===== config.mk =====
export PLATFORM = ihp-sg13g2
export DESIGN_NAME = cache_mem_arbiter_flat
export DESIGN_NICKNAME = d
export VERILOG_FILES = /design/src/rtl/cache_mem_arbiter_if.sv /design/src/rtl/cache_mem_arbiter.sv /design/src/flat_wrapper.sv
export SDC_FILE = /design/constraint.sdc
export NUM_CORES = 1
export LEC_CHECK = 0
export BUFFER_PORTS_ARGS = -buffer_cell sg13g2_buf_4
export CAP_MARGIN = 20
export CORE_AREA = 20 20 222 225
export CTS_CLUSTER_DIAMETER = 50
export DETAILED_ROUTE_END_ITERATION = 16
export DIE_AREA = 0 0 242 245
export PLACE_DENSITY = 0.44
export REMOVE_ABC_BUFFERS = 1
export SLEW_MARGIN = 30
export SYNTH_ARGS = -nofsm -noshare
export SYNTH_HDL_FRONTEND = slang
export SYNTH_SLANG_ARGS = --single-unit

===== constraint.sdc =====
create_clock -name clk -period 1.5 [get_ports clk]
set_clock_uncertainty 0.15 [all_clocks]
set_input_delay 0.3 -clock clk [delete_from_list [all_inputs] [get_ports clk]]
set_output_delay 0.3 -clock clk [all_outputs]
set_load 0.005 [all_outputs]

===== src/rtl/cache_mem_arbiter_if.sv =====
// ---------------------------------------------------------------------------
// cache_mem_arbiter_if
//
// Purpose: bundles the I-cache, D-cache and L2 memory line-port signals that
// meet at cache_mem_arbiter, so the arbiter and its environment share one
// definition of the bus.
//
// Parameters:
//   ADDR_W  byte-address width of all line ports (default 16)
//   LINE_W  cache-line width, 8 x 16-bit words (default 128)
//
// Signals:
//   I-cache : i_read, i_address        -> arbiter
//             i_rdata, i_resp          <- arbiter
//   D-cache : d_read, d_write,
//             d_address, d_wdata       -> arbiter
//             d_rdata, d_resp          <- arbiter
//   Memory  : mem_read, mem_write,
//             mem_address, mem_wdata   <- arbiter
//             mem_rdata, mem_resp      -> arbiter
//
// Modports:
//   master  the arbiter's view (drives memory strobes and cache responses)
//   slave   the surrounding view (caches and memory model)
//
// Handshake: a cache raises its request as a level and holds it until its
// one-cycle resp pulse; data returned on x_rdata is meaningful only in the
// cycle x_resp is high. The memory side sees level strobes held for the whole
// grant and answers with a one-cycle mem_resp, mem_rdata valid alongside it.
// ---------------------------------------------------------------------------
interface cache_mem_arbiter_if #(
  parameter int ADDR_W = 16,
  parameter int LINE_W = 128
);

  // I-cache port
  logic              i_read;
  logic [ADDR_W-1:0] i_address;
  logic [LINE_W-1:0] i_rdata;
  logic              i_resp;

  // D-cache port
  logic              d_read;
  logic              d_write;
  logic [ADDR_W-1:0] d_address;
  logic [LINE_W-1:0] d_wdata;
  logic [LINE_W-1:0] d_rdata;
  logic              d_resp;

  // L2 memory port
  logic              mem_read;
  logic              mem_write;
  logic [ADDR_W-1:0] mem_address;
  logic [LINE_W-1:0] mem_wdata;
  logic [LINE_W-1:0] mem_rdata;
  logic              mem_resp;

  modport master (
    input  i_read, i_address,
    output i_rdata, i_resp,
    input  d_read, d_write, d_address, d_wdata,
    output d_rdata, d_resp,
    output mem_read, mem_write, mem_address, mem_wdata,
    input  mem_rdata, mem_resp
  );

  modport slave (
    output i_read, i_address,
    input  i_rdata, i_resp,
    output d_read, d_write, d_address, d_wdata,
    input  d_rdata, d_resp,
    input  mem_read, mem_write, mem_address, mem_wdata,
    output mem_rdata, mem_resp
  );

endinterface


===== src/rtl/cache_mem_arbiter.sv =====
// ---------------------------------------------------------------------------
// cache_mem_arbiter
//
// Purpose: shares one L2 memory line port between the I-cache (fetch) and the
// D-cache (mem stage). One transaction is in flight at a time; the grant is
// held until the memory answers, and the answer is routed only to the cache
// that owns the grant.
//
// Ports:
//   clk          in   system clock, all state on the rising edge
//   rst_n        in   asynchronous active-low reset
//   bus          cache_mem_arbiter_if.master (cache and memory line ports)
//   arb_busy     out  1 while a grant is active (state != IDLE)
//   dbg_state_o  out  FSM state for debug/checkers (0 = IDLE, 1 = GNT_I,
//                     2 = GNT_D)
//
// Configuration macro: ARB_ROUND_ROBIN_EN
//   undefined : fixed priority, the D-cache wins simultaneous requests
//               (a stalled mem stage blocks retirement, so it drains first)
//   defined   : a last_gnt register (reset to I) makes ties go to the
//               requester that was not served last
//
// Handshake: requests are levels held until the matching one-cycle resp.
// A request seen in IDLE is granted at the next rising edge, so the memory
// strobe appears one cycle after the request. mem_resp returns the FSM to
// IDLE at the next edge, which guarantees one idle cycle between
// transactions and re-arbitrates any waiting request there.
//
// Memory-side outputs are combinational from the granted cache's inputs and
// are all zero outside a grant, so an asynchronous reset clears them without
// waiting for a clock edge.
// ---------------------------------------------------------------------------
module cache_mem_arbiter (
  input  logic                       clk,
  input  logic                       rst_n,
  cache_mem_arbiter_if.master        bus,
  output logic                       arb_busy,
  output logic [1:0]                 dbg_state_o
);

  // -------------------------------------------------------------------------
  // State encoding
  // -------------------------------------------------------------------------
  localparam logic [1:0] ST_IDLE  = 2'd0;
  localparam logic [1:0] ST_GNT_I = 2'd1;
  localparam logic [1:0] ST_GNT_D = 2'd2;

  logic [1:0] state_q;
  logic [1:0] state_d;

  // D-cache wants the port for either a fill or a write-back.
  logic d_req;
  assign d_req = bus.d_read | bus.d_write;

  // 1 when a simultaneous request should go to the D-cache.
  logic tie_to_d;

`ifdef ARB_ROUND_ROBIN_EN
  // Which requester was granted most recently: 0 = I-cache, 1 = D-cache.
  logic last_gnt_q;
  logic last_gnt_d;

  // On a tie, the side that was not served last wins.
  assign tie_to_d = ~last_gnt_q;
`else
  assign tie_to_d = 1'b1;
`endif

  // -------------------------------------------------------------------------
  // Next-state logic
  // -------------------------------------------------------------------------
  always_comb begin
    state_d = state_q;
    case (state_q)
      ST_IDLE: begin
        if (d_req && bus.i_read) begin
          state_d = tie_to_d ? ST_GNT_D : ST_GNT_I;
        end else if (d_req) begin
          state_d = ST_GNT_D;
        end else if (bus.i_read) begin
          state_d = ST_GNT_I;
        end
      end
      // A request dropped while granted is a protocol error; the grant is
      // held regardless and only mem_resp releases it.
      ST_GNT_I,
      ST_GNT_D: begin
        if (bus.mem_resp) begin
          state_d = ST_IDLE;
        end
      end
      default: begin
        state_d = ST_IDLE;
      end
    endcase
  end

`ifdef ARB_ROUND_ROBIN_EN
  // last_gnt follows every entry into a grant state, tie or not.
  always_comb begin
    last_gnt_d = last_gnt_q;
    if (state_q == ST_IDLE) begin
      if (state_d == ST_GNT_I) begin
        last_gnt_d = 1'b0;
      end else if (state_d == ST_GNT_D) begin
        last_gnt_d = 1'b1;
      end
    end
  end
`endif

  // -------------------------------------------------------------------------
  // State registers
  // -------------------------------------------------------------------------
  always_ff @(posedge clk or negedge rst_n) begin
    if (!rst_n) begin
      state_q <= ST_IDLE;
    end else begin
      state_q <= state_d;
    end
  end

`ifdef ARB_ROUND_ROBIN_EN
  always_ff @(posedge clk or negedge rst_n) begin
    if (!rst_n) begin
      last_gnt_q <= 1'b0;
    end else begin
      last_gnt_q <= last_gnt_d;
    end
  end
`endif

  // -------------------------------------------------------------------------
  // Memory-side muxing and response routing
  // -------------------------------------------------------------------------
  // d_read and d_write together is illegal but is forwarded untouched; the
  // memory model is expected to flag it.
  always_comb begin
    bus.mem_read    = 1'b0;
    bus.mem_write   = 1'b0;
    bus.mem_address = '0;
    bus.mem_wdata   = '0;
    bus.i_resp      = 1'b0;
    bus.d_resp      = 1'b0;
    case (state_q)
      ST_GNT_I: begin
        bus.mem_read    = bus.i_read;
        bus.mem_address = bus.i_address;
        bus.i_resp      = bus.mem_resp;
      end
      ST_GNT_D: begin
        bus.mem_read    = bus.d_read;
        bus.mem_write   = bus.d_write;
        bus.mem_address = bus.d_address;
        bus.mem_wdata   = bus.d_wdata;
        bus.d_resp      = bus.mem_resp;
      end
      default: begin
        // IDLE: strobes low, and a stray mem_resp is not passed on.
      end
    endcase
  end

  // Read data is broadcast; each cache qualifies it with its own resp.
  assign bus.i_rdata = bus.mem_rdata;
  assign bus.d_rdata = bus.mem_rdata;

  assign arb_busy    = (state_q != ST_IDLE);
  assign dbg_state_o = state_q;

endmodule


===== src/flat_wrapper.sv =====
// flat-port wrapper written by rule: the top's interface ports become plain ports
module cache_mem_arbiter_flat 
  (clk, rst_n, arb_busy, dbg_state_o, bus_i_read, bus_i_address, bus_i_rdata, bus_i_resp, bus_d_read, bus_d_write, bus_d_address, bus_d_wdata, bus_d_rdata, bus_d_resp, bus_mem_read, bus_mem_write, bus_mem_address, bus_mem_wdata, bus_mem_rdata, bus_mem_resp);
  cache_mem_arbiter_if #(.ADDR_W((16)), .LINE_W((128))) bus_i ();
  input  logic clk;
  input  logic rst_n;
  output logic arb_busy;
  output logic [1:0] dbg_state_o;
  input wire logic [$bits(bus_i.i_read)-1:0] bus_i_read;
  input wire logic [$bits(bus_i.i_address)-1:0] bus_i_address;
  output wire logic [$bits(bus_i.i_rdata)-1:0] bus_i_rdata;
  output wire logic [$bits(bus_i.i_resp)-1:0] bus_i_resp;
  input wire logic [$bits(bus_i.d_read)-1:0] bus_d_read;
  input wire logic [$bits(bus_i.d_write)-1:0] bus_d_write;
  input wire logic [$bits(bus_i.d_address)-1:0] bus_d_address;
  input wire logic [$bits(bus_i.d_wdata)-1:0] bus_d_wdata;
  output wire logic [$bits(bus_i.d_rdata)-1:0] bus_d_rdata;
  output wire logic [$bits(bus_i.d_resp)-1:0] bus_d_resp;
  output wire logic [$bits(bus_i.mem_read)-1:0] bus_mem_read;
  output wire logic [$bits(bus_i.mem_write)-1:0] bus_mem_write;
  output wire logic [$bits(bus_i.mem_address)-1:0] bus_mem_address;
  output wire logic [$bits(bus_i.mem_wdata)-1:0] bus_mem_wdata;
  input wire logic [$bits(bus_i.mem_rdata)-1:0] bus_mem_rdata;
  input wire logic [$bits(bus_i.mem_resp)-1:0] bus_mem_resp;
  assign bus_i.i_read = bus_i_read;
  assign bus_i.i_address = bus_i_address;
  assign bus_i_rdata = bus_i.i_rdata;
  assign bus_i_resp = bus_i.i_resp;
  assign bus_i.d_read = bus_d_read;
  assign bus_i.d_write = bus_d_write;
  assign bus_i.d_address = bus_d_address;
  assign bus_i.d_wdata = bus_d_wdata;
  assign bus_d_rdata = bus_i.d_rdata;
  assign bus_d_resp = bus_i.d_resp;
  assign bus_mem_read = bus_i.mem_read;
  assign bus_mem_write = bus_i.mem_write;
  assign bus_mem_address = bus_i.mem_address;
  assign bus_mem_wdata = bus_i.mem_wdata;
  assign bus_i.mem_rdata = bus_mem_rdata;
  assign bus_i.mem_resp = bus_mem_resp;
  cache_mem_arbiter u_core (.clk(clk), .rst_n(rst_n), .bus(bus_i), .arb_busy(arb_busy), .dbg_state_o(dbg_state_o));
endmodule

===== ihp-sg13g2_excerpts/config.mk =====
# Excerpt of ihp-sg13g2/config.mk
# A value set with ?= is a default, which the design's own settings replace.
export DONT_USE_CELLS += \
sg13g2_lgcp_1 \
sg13g2_sighold \
sg13g2_slgcp_1 \
sg13g2_dfrbp_2
export IO_PLACER_V ?= Metal2
export IO_PLACER_H ?= Metal3
export MIN_ROUTING_LAYER    ?= Metal2
export MAX_ROUTING_LAYER    ?= Metal5

===== ihp-sg13g2_excerpts/tech.lef =====
# Excerpt of ihp-sg13g2/lef/sg13g2_tech.lef
LAYER Metal1
  TYPE ROUTING ;
  DIRECTION HORIZONTAL ;
  PITCH 0.42 ;
  WIDTH 0.16 ;
END Metal1
LAYER Metal2
  TYPE ROUTING ;
  DIRECTION VERTICAL ;
  PITCH 0.48 ;
  WIDTH 0.20 ;
END Metal2
LAYER Metal3
  TYPE ROUTING ;
  DIRECTION HORIZONTAL ;
  PITCH 0.42 ;
  WIDTH 0.20 ;
END Metal3
LAYER Metal4
  TYPE ROUTING ;
  DIRECTION VERTICAL ;
  PITCH 0.48 ;
  WIDTH 0.20 ;
END Metal4
LAYER Metal5
  TYPE ROUTING ;
  DIRECTION HORIZONTAL ;
  PITCH 0.42 ;
  WIDTH 0.20 ;
END Metal5
# Excerpt of ihp-sg13g2/lef/sg13g2_stdcell.lef
SITE CoreSite
  CLASS CORE ;
  SIZE 0.48 BY 3.78 ;
END CoreSite

===== ihp-sg13g2_excerpts/setRC.tcl =====
# Excerpt of ihp-sg13g2/setRC.tcl
# Resistance in kohm and capacitance in pF, per um of wire. Final timing uses extracted values instead.
set_layer_rc -layer Metal2 -resistance 2.53519E-03 -capacitance 1.69121E-04
set_layer_rc -layer Metal3 -resistance 1.54329E-03 -capacitance 1.82832E-04
set_layer_rc -layer Metal4 -resistance 6.31424E-04 -capacitance 1.66454E-04
set_layer_rc -layer Metal5 -resistance 6.84051E-04 -capacitance 8.57431E-05
set_wire_rc -signal -resistance 2.07259E-03 -capacitance 1.73072E-04
set_wire_rc -clock -resistance 2.48603E-03 -capacitance 1.44812E-04

===== ihp-sg13g2_excerpts/cells.lib =====
/* An excerpt, not the whole library; the values are those that the flow read. It holds, for a
   selection of cell families, the type with the most total area after synthesis. It also covers
   part of the worst setup path after synthesis. Delay tables are given for some arcs of that path.
   Other cells, attributes and tables are omitted. */
/* ihp-sg13g2/lib/sg13g2_stdcell_typ_1p20V_25C.lib */
library (sg13g2_stdcell_typ_1p20V_25C) {
  delay_model : table_lookup;
  capacitive_load_unit (1,pf);
  leakage_power_unit : "1pW";
  time_unit : "1ns";
  voltage_unit : "1V";
  nom_temperature : 25;
  nom_voltage : 1.2;
  operating_conditions (sg13g2_stdcell_typ_1p20V_25C) {
    process : 1;
    temperature : 25;
    voltage : 1.2;
  }
  lu_table_template (TIMING_DELAY_7x7ds1) {
    variable_1 : input_net_transition;
    variable_2 : total_output_net_capacitance;
  }
  cell (sg13g2_a22oi_1) {
    area : 10.8486;
    cell_leakage_power : 138.865;
    pin (Y) {
      direction : "output";
      function : "!((A1*A2)+(B1*B2))";
    }
    pin (A1) {
      direction : "input";
      capacitance : 0.00310361;
    }
    pin (A2) {
      direction : "input";
      capacitance : 0.00309569;
    }
    pin (B1) {
      direction : "input";
      capacitance : 0.00303787;
    }
    pin (B2) {
      direction : "input";
      capacitance : 0.00301539;
    }
  }
  cell (sg13g2_and2_1) {
    area : 9.072;
    cell_leakage_power : 137.61;
    pin (X) {
      direction : "output";
      function : "(A*B)";
      timing () {
        related_pin : "B";
        timing_sense : positive_unate;
        timing_type : combinational;
        cell_rise (TIMING_DELAY_7x7ds1) {
          index_1 ("0.0186, 0.0966, 0.174, 0.3294, 0.6408, 1.263, 2.5074");
          index_2 ("0.001, 0.0234, 0.039, 0.0648, 0.108, 0.18, 0.3");
          values ( \
            "0.0708644, 0.139707, 0.183297, 0.254913, 0.374553, 0.573992, 0.906072", \
            "0.101782, 0.171414, 0.21506, 0.286705, 0.406499, 0.60576, 0.938076", \
            "0.12286, 0.19369, 0.237393, 0.309169, 0.428788, 0.628273, 0.960245", \
            "0.153264, 0.226618, 0.270243, 0.341977, 0.461873, 0.661303, 0.993491", \
            "0.194895, 0.275986, 0.319144, 0.390797, 0.510158, 0.709518, 1.04161", \
            "0.249501, 0.343695, 0.388548, 0.460117, 0.57928, 0.778562, 1.11102", \
            "0.321032, 0.436225, 0.485923, 0.559083, 0.679413, 0.879465, 1.2122" \
          );
        }
      }
    }
    pin (A) {
      direction : "input";
      capacitance : 0.00254256;
    }
    pin (B) {
      direction : "input";
      capacitance : 0.00253612;
    }
  }
  cell (sg13g2_buf_1) {
    area : 7.2576;
    cell_leakage_power : 110.317;
    pin (X) {
      direction : "output";
      function : "A";
    }
    pin (A) {
      direction : "input";
      capacitance : 0.00226339;
    }
  }
  cell (sg13g2_buf_8) {
    area : 23.5872;
    pin (X) {
      direction : "output";
      function : "A";
      timing () {
        related_pin : "A";
        timing_sense : positive_unate;
        timing_type : combinational;
        cell_rise (TIMING_DELAY_7x7ds1) {
          index_1 ("0.0186, 0.0966, 0.174, 0.3294, 0.6408, 1.263, 2.5074");
          index_2 ("0.001, 0.1872, 0.312, 0.5184, 0.864, 1.44, 2.4");
          values ( \
            "0.0558704, 0.128711, 0.172578, 0.244419, 0.365035, 0.565099, 0.898737", \
            "0.0936785, 0.167695, 0.211413, 0.283443, 0.403843, 0.604508, 0.938082", \
            "0.118276, 0.194256, 0.23788, 0.309986, 0.430223, 0.630608, 0.964049", \
            "0.153844, 0.234287, 0.277558, 0.348997, 0.468887, 0.668695, 1.00243", \
            "0.202884, 0.292883, 0.335451, 0.406911, 0.526009, 0.725633, 1.05896", \
            "0.269509, 0.377137, 0.419155, 0.489546, 0.608051, 0.806617, 1.13888", \
            "0.359444, 0.487487, 0.536873, 0.606497, 0.725066, 0.923544, 1.25452" \
          );
        }
      }
    }
    pin (A) {
      direction : "input";
      capacitance : 0.00856578;
    }
  }
  cell (sg13g2_dfrbpq_1) {
    area : 48.9888;
    pin (Q) {
      direction : "output";
      function : "IQ";
      timing () {
        related_pin : "CLK";
        timing_sense : non_unate;
        timing_type : rising_edge;
        cell_rise (TIMING_DELAY_7x7ds1) {
          index_1 ("0.0186, 0.0966, 0.174, 0.3294, 0.6408, 1.263, 2.5074");
          index_2 ("0.001, 0.0234, 0.039, 0.0648, 0.108, 0.18, 0.3");
          values ( \
            "0.156312, 0.221556, 0.264872, 0.336742, 0.456284, 0.655461, 0.98727", \
            "0.193883, 0.259702, 0.303134, 0.374646, 0.494267, 0.693571, 1.02603", \
            "0.219552, 0.28525, 0.328671, 0.400172, 0.519756, 0.718981, 1.05283", \
            "0.258003, 0.323679, 0.367198, 0.438686, 0.558207, 0.75734, 1.0894", \
            "0.313349, 0.378983, 0.422406, 0.494019, 0.613563, 0.812697, 1.14462", \
            "0.389671, 0.455303, 0.498808, 0.570266, 0.689911, 0.889149, 1.22102", \
            "0.492522, 0.55849, 0.601935, 0.673454, 0.793027, 0.992345, 1.32417" \
          );
        }
      }
    }
    pin (CLK) {
      direction : "input";
      capacitance : 0.00276968;
    }
    pin (D) {
      direction : "input";
      capacitance : 0.00141962;
    }
    pin (RESET_B) {
      direction : "input";
      capacitance : 0.00508666;
    }
    ff (IQ,IQN) {
      clear : "RESET_B'";
      clocked_on : "CLK";
      next_state : "D";
    }
  }
}

# Word-level counts from Yosys, hierarchy flattened
# Index checks and enable logic that the tools add are counted.
# Widths: inputs -> output; s select.
# word_totals
ff_bits	2
inputBits	294
out_inout_bits	407
elab_cells	22
# classes
n_eq_ne	4
n_mux	11
bitwise	1
n_reduce_logical	5
# ops
operator	n
$mux 128	1
$pmux 16 s2	1
$mux 2	4
$ne 4x2->1 const B	1
$pmux 2 s2	1
$mux 1	3
$eq 2x1->1 const B	1
$eq 2x2->1 const B	1
$logic_not 2->1	1
$ne 2x2->1 const B	1
$pmux 1 s2	1
$reduce_and 2->1	1
$reduce_bool 2->1	1
$reduce_or 2->1	1
$logic_and 1x1->1	1
$or 1x1->1	1

# Depth between registers and ports, before layout
# logic_depth
depth_word	4
depth_mapped	5
mapped_depth_nobuf	3

# Least setup slack after synthesis
# No wires, ideal clock.
# synth_timing
path_type	register -> output
from	register u_core.state_q[1] (netlist: u_core.dbg_state_o[1])
to	output bus_d_resp
t_arrival_ns	0.683
required_time_ns	1.050
slack_ns	0.367
path_stages_with_launch	5
path_cell_list	dfrbpq_1 > nor2b_2 > buf_8 > buf_8 > and2_1
# synth_via
elab_chain_cells	2
# synth_rtl
element	line	rtl
start, declared	cache_mem_arbiter.sv:48	logic [1:0] state_q;
start signal, assigned	cache_mem_arbiter.sv:119	state_q <= state_d;
$eq 2x2->1	cache_mem_arbiter.sv:145	case (state_q)
$mux 1	cache_mem_arbiter.sv:145	
end, declared	flat_wrapper.sv:18	output wire logic [$bits(bus_i.d_resp)-1:0] bus_d_resp;
# Every way passes these cells.

# Worst setup path after layout
# layout_timing
from	register u_core.state_q[1] (netlist: u_core.dbg_state_o[1])
to	output bus_mem_wdata[57]
# layout_via
elab_chain_cells	2
# layout_rtl
element	line	rtl
$eq 2x2->1	cache_mem_arbiter.sv:145	
$mux 128	cache_mem_arbiter.sv:145	
end, declared	flat_wrapper.sv:22	output wire logic [$bits(bus_i.mem_wdata)-1:0] bus_mem_wdata;
# Every way passes these cells.

# Cells and area after synthesis, for the excerpt's cell types
# synth_cells_by_type
cell_type	n	total_area_um2
buf_1	256	1857.9
and2_1	132	1197.5
buf_8	15	353.8
a22oi_1	17	184.4
dfrbpq_1	2	98.0
types not in the excerpt (11)	29	212.3
total	451	3903.9

# Slew, load and delay along the worst setup path after synthesis
# No wires, ideal clock.
# synth_launch
path_type	register -> output
launch_clk_at_ns	0.0000
# synth_path_arcs
cell_type	arc	edges	input_transition_ns	fanout	load_cap_pF	arc_delay_ns
dfrbpq_1	CLK -> Q	rise -> rise	0.0000	7	0.0215	0.2070
nor2b_2	B_N -> Y	rise -> rise	0.0960	3	0.0201	0.1727
buf_8	A -> X	rise -> rise	0.1071	10	0.0871	0.1314
buf_8	A -> X	rise -> rise	0.0588	10	0.0259	0.0852
and2_1	B -> X	rise -> rise	0.0282	1	0.0050	0.0870
# synth_capture
t_arrival_ns	0.6833
required_time_ns	1.0500
slack_ns	0.3667

==> metrics.csv <==
stage;metric;value;unit
status;status;complete, no violations;
logic_synthesis;largest family of logic cells by synthesized area;buffers and inverters;
logic_synthesis;Synth Instances;451;
critical_path;reg-to-reg endpoint;u_core.dbg_state_o[1];
critical_path;CP Launch Type;flip-flop;
clock_network;Clock Path Buffers;2;
global_routing;gr ovfl total;0;
cells_and_area;filler instances;3036;
cells_and_area;Final Non-Filler Cells;537;
floorplan;Initial Util;0.0967;
route;Metal4 Routed Length;4920;µm
clock_network;TritonCTS Buffers;3;
cells_and_area;fin nets;833;
global_routing;All-Layer GR Usage;0.130;
pwr;PD cells;259;mW/mm²
logic_synthesis;#FFs+latches synth;2;
global_routing;largest net degree at the start of global routing;9;
route;Avg WL per Cell;114;µm
sta;max-fanout violation count;0;
logic_synthesis;Compound-Gate Fraction of Synth Area;0.0496;
cells_and_area;footprint of the multi-input gates;0.00148;mm²
floorplan;core box area;0.0404;mm²
sta;worst slew pin tran;216;ps
floorplan;die height;245;µm
logic_synthesis;post-synth top area share;0.476;
placement;RD Place Congestion;0.679;
logic_synthesis;Seq/Total Area, Yosys;0.0251;
cells_and_area;ant diodes;0;
logic_synthesis;post-synthesis xor/xnor area fraction;0;
critical_path;crit path DAT;990;ps
route;highest routed metal layer;Metal5;
cells_and_area;register area;99.8;µm²
logic_synthesis;portion of netlist area occupied by mux cells;0;
sta;Final Max Slew Viols;0;
logic_synthesis;area share of and/or/nand/nor cells after synthesis;0.327;
pwr;Peak VDD IR;0.00308;V
clock_network;clock latency on the worst-skew pair;110;ps
route;final WL;61100;µm
sta;Rel. slew slack;0.914;
logic_synthesis;Avg Inst Size Synth;8.66;µm²
sta;Final Cycle Share;0.958;
clock_network;clk slew on worst S/H paths;20;ps
critical_path;crit path kind;flip-flop to output pin;
critical_path;Worst path slowest cell;dfrbpq_2;
global_routing;vias in the first global route;3295;
floorplan;# rows;53;
placement;Placed Cells;530;
route;Metal3 WL;27100;µm
floorplan;Die ar.;0.0593;mm²
logic_synthesis;largest cells by area after synthesis;buf_1 48%, and2_1 31%, buf_8 9.1%;
critical_path;slowest stage delay, CP;190;ps
sta;RSZ-0062 raised after global routing;false;
floorplan;Die W;242;µm
critical_path;Setup crit end kind;output pin;
sta;minimum clock period;1440;ps
clock_network;cts hold-fix bufs;0;
route;post-DR vias/cell;5.75;
global_routing;initial antenna violation count;0;
critical_path;Critical Path RT;1050;ps
route;post-route ant nets;0;
critical_path;Reg2Reg Setup Slack;730;ps
placement;Port Buffers;316;
critical_path;worst-path cell chain;nor2b_2 -> buf_8 -> buf_2 -> buf_1 -> and2_1 -> buf_4;
critical_path;FF-to-FF path depth;3;
clock_network;clock root buffer;buf_8;
global_routing;global-route wire length before repair;70100;µm
sta;Final Hold Vio Count;0;
cells_and_area;max reg flops;2;
clock_network;htree depth;1;
floorplan;Well-Tap Cells;0;
logic_synthesis;Netlist Area Pre-Place;0.00390;mm²
cells_and_area;Final Core Density;0.170;
logic_synthesis;area leader, netlist;buf_1;
run;max_cap viols;0;
cells_and_area;Layout Area Growth over Synthesis;76.2;%
route;DRC;0;
min_path;Hold/Removal Path Class;input pin to asynchronous set/reset pin;
route;DRT iter0 DRCs;167;
route;Metal2 Wirelength;24900;µm
clock_network;CTS tree;built;
logic_synthesis;post-synth cell types;16;
route;vias;3089;
critical_path;worst-path fanout max;7;
placement;HPWL after DPL;58400;µm
pwr;leakage power;2.16;µW
floorplan;I/O Pins;701;
clock_network;Num Clock Sinks;2;
critical_path;reg2reg start;u_core.dbg_state_o[1];
cells_and_area;layout cell share with drive strength beyond 1;0.655;
sta;Fmax achieved;696;MHz
sta;Setup Viol. Count Final;0;
route;DRT Pass-1 Iters;4;
logic_synthesis;Ys Warns;1;
## final cells by class
| class | instances | share of cell area |
|---|---|---|
| repair buffers | 357 | 0.746 |
| multi-input cells | 158 | 0.215 |
| inverters | 17 | 0.0142 |
| flip-flops and latches | 2 | 0.0145 |
| clock buffers | 3 | 0.0103 |
## routing by layer
metal   track usage  up-vias
Metal1            -     1280
Metal4       0.0450       71
Metal2        0.244     1550
Metal3        0.204      188
Metal5       0.0336        -
## layout by cell type (no fill, tap or decap), types with 3 or more instances in the layout
cell     instances
buf_4          319
and2_1         130
a22oi_1         17
buf_8           16
buf_1           16
inv_1           14
buf_2            9
inv_2            3
## cells in the mapped netlist
cell type,n
and2_1,132
dfrbpq_1,2
nor3_1,2
nand3b_1,1
buf_2,2
or2_1,1
nor2_1,1
a22oi_1,17
nor2b_2,1
nor2b_1,1
inv_1,17
a21oi_1,1
nand2b_1,1
buf_4,1
buf_8,15
buf_1,256
## worst max path at each step
stage                               start            endpoint  slack (ps)
floorplan           u_core.dbg_state_o[1]  bus_mem_address[0]        -740
global placement    u_core.dbg_state_o[1]  bus_mem_wdata[121]          70
detailed placement  u_core.dbg_state_o[1]  bus_mem_wdata[122]         -90
CTS                 u_core.dbg_state_o[1]  bus_mem_address[5]          -6
global route        u_core.dbg_state_o[1]   bus_mem_wdata[23]           2
finish              u_core.dbg_state_o[1]   bus_mem_wdata[57]          60
## timing repair
action,in CTS,in global routing
gates resized for setup,11,20
pin swaps,2,5
setup buffers,2,3
setup endpoints to repair,59,76
## power breakdown
part,total [µW],switching [µW],internal (µW)
Clock,176,28.0,146
Sequential,82.5,2.70,79.8
Combinational,1530,558,967
## critical path, delay by kind of cell, from the launching register on
family / cells / cell delay [ps]
simple gates: 2 / 250
buf+inv: 4 / 430
flops: 1 / 190
## through the flow
step | instance area, µm² | hold WS, ps | worst slack, ps | setup TNS (ps) | total power, µW
after floorplan | 1660 | 142 | -735 | -101220 | 446
after global placement | 6620 | 243 | 72.4 | 0 | 1560
after detailed placement | 6630 | 242 | -89.1 | -779 | 1560
after CTS | 6790 | 207 | -6.19 | -6.19 | 1780
after global routing | 6880 | 209 | 1.69 | 0 | 1920
final | 6880 | 209 | 63.7 | 0 | 1780
## logic make-up after synthesis
group / Yosys count
compound gates: 18
buf+inv: 291
flops: 2
simple gates: 140
Power figures use the tool's default switching activity.
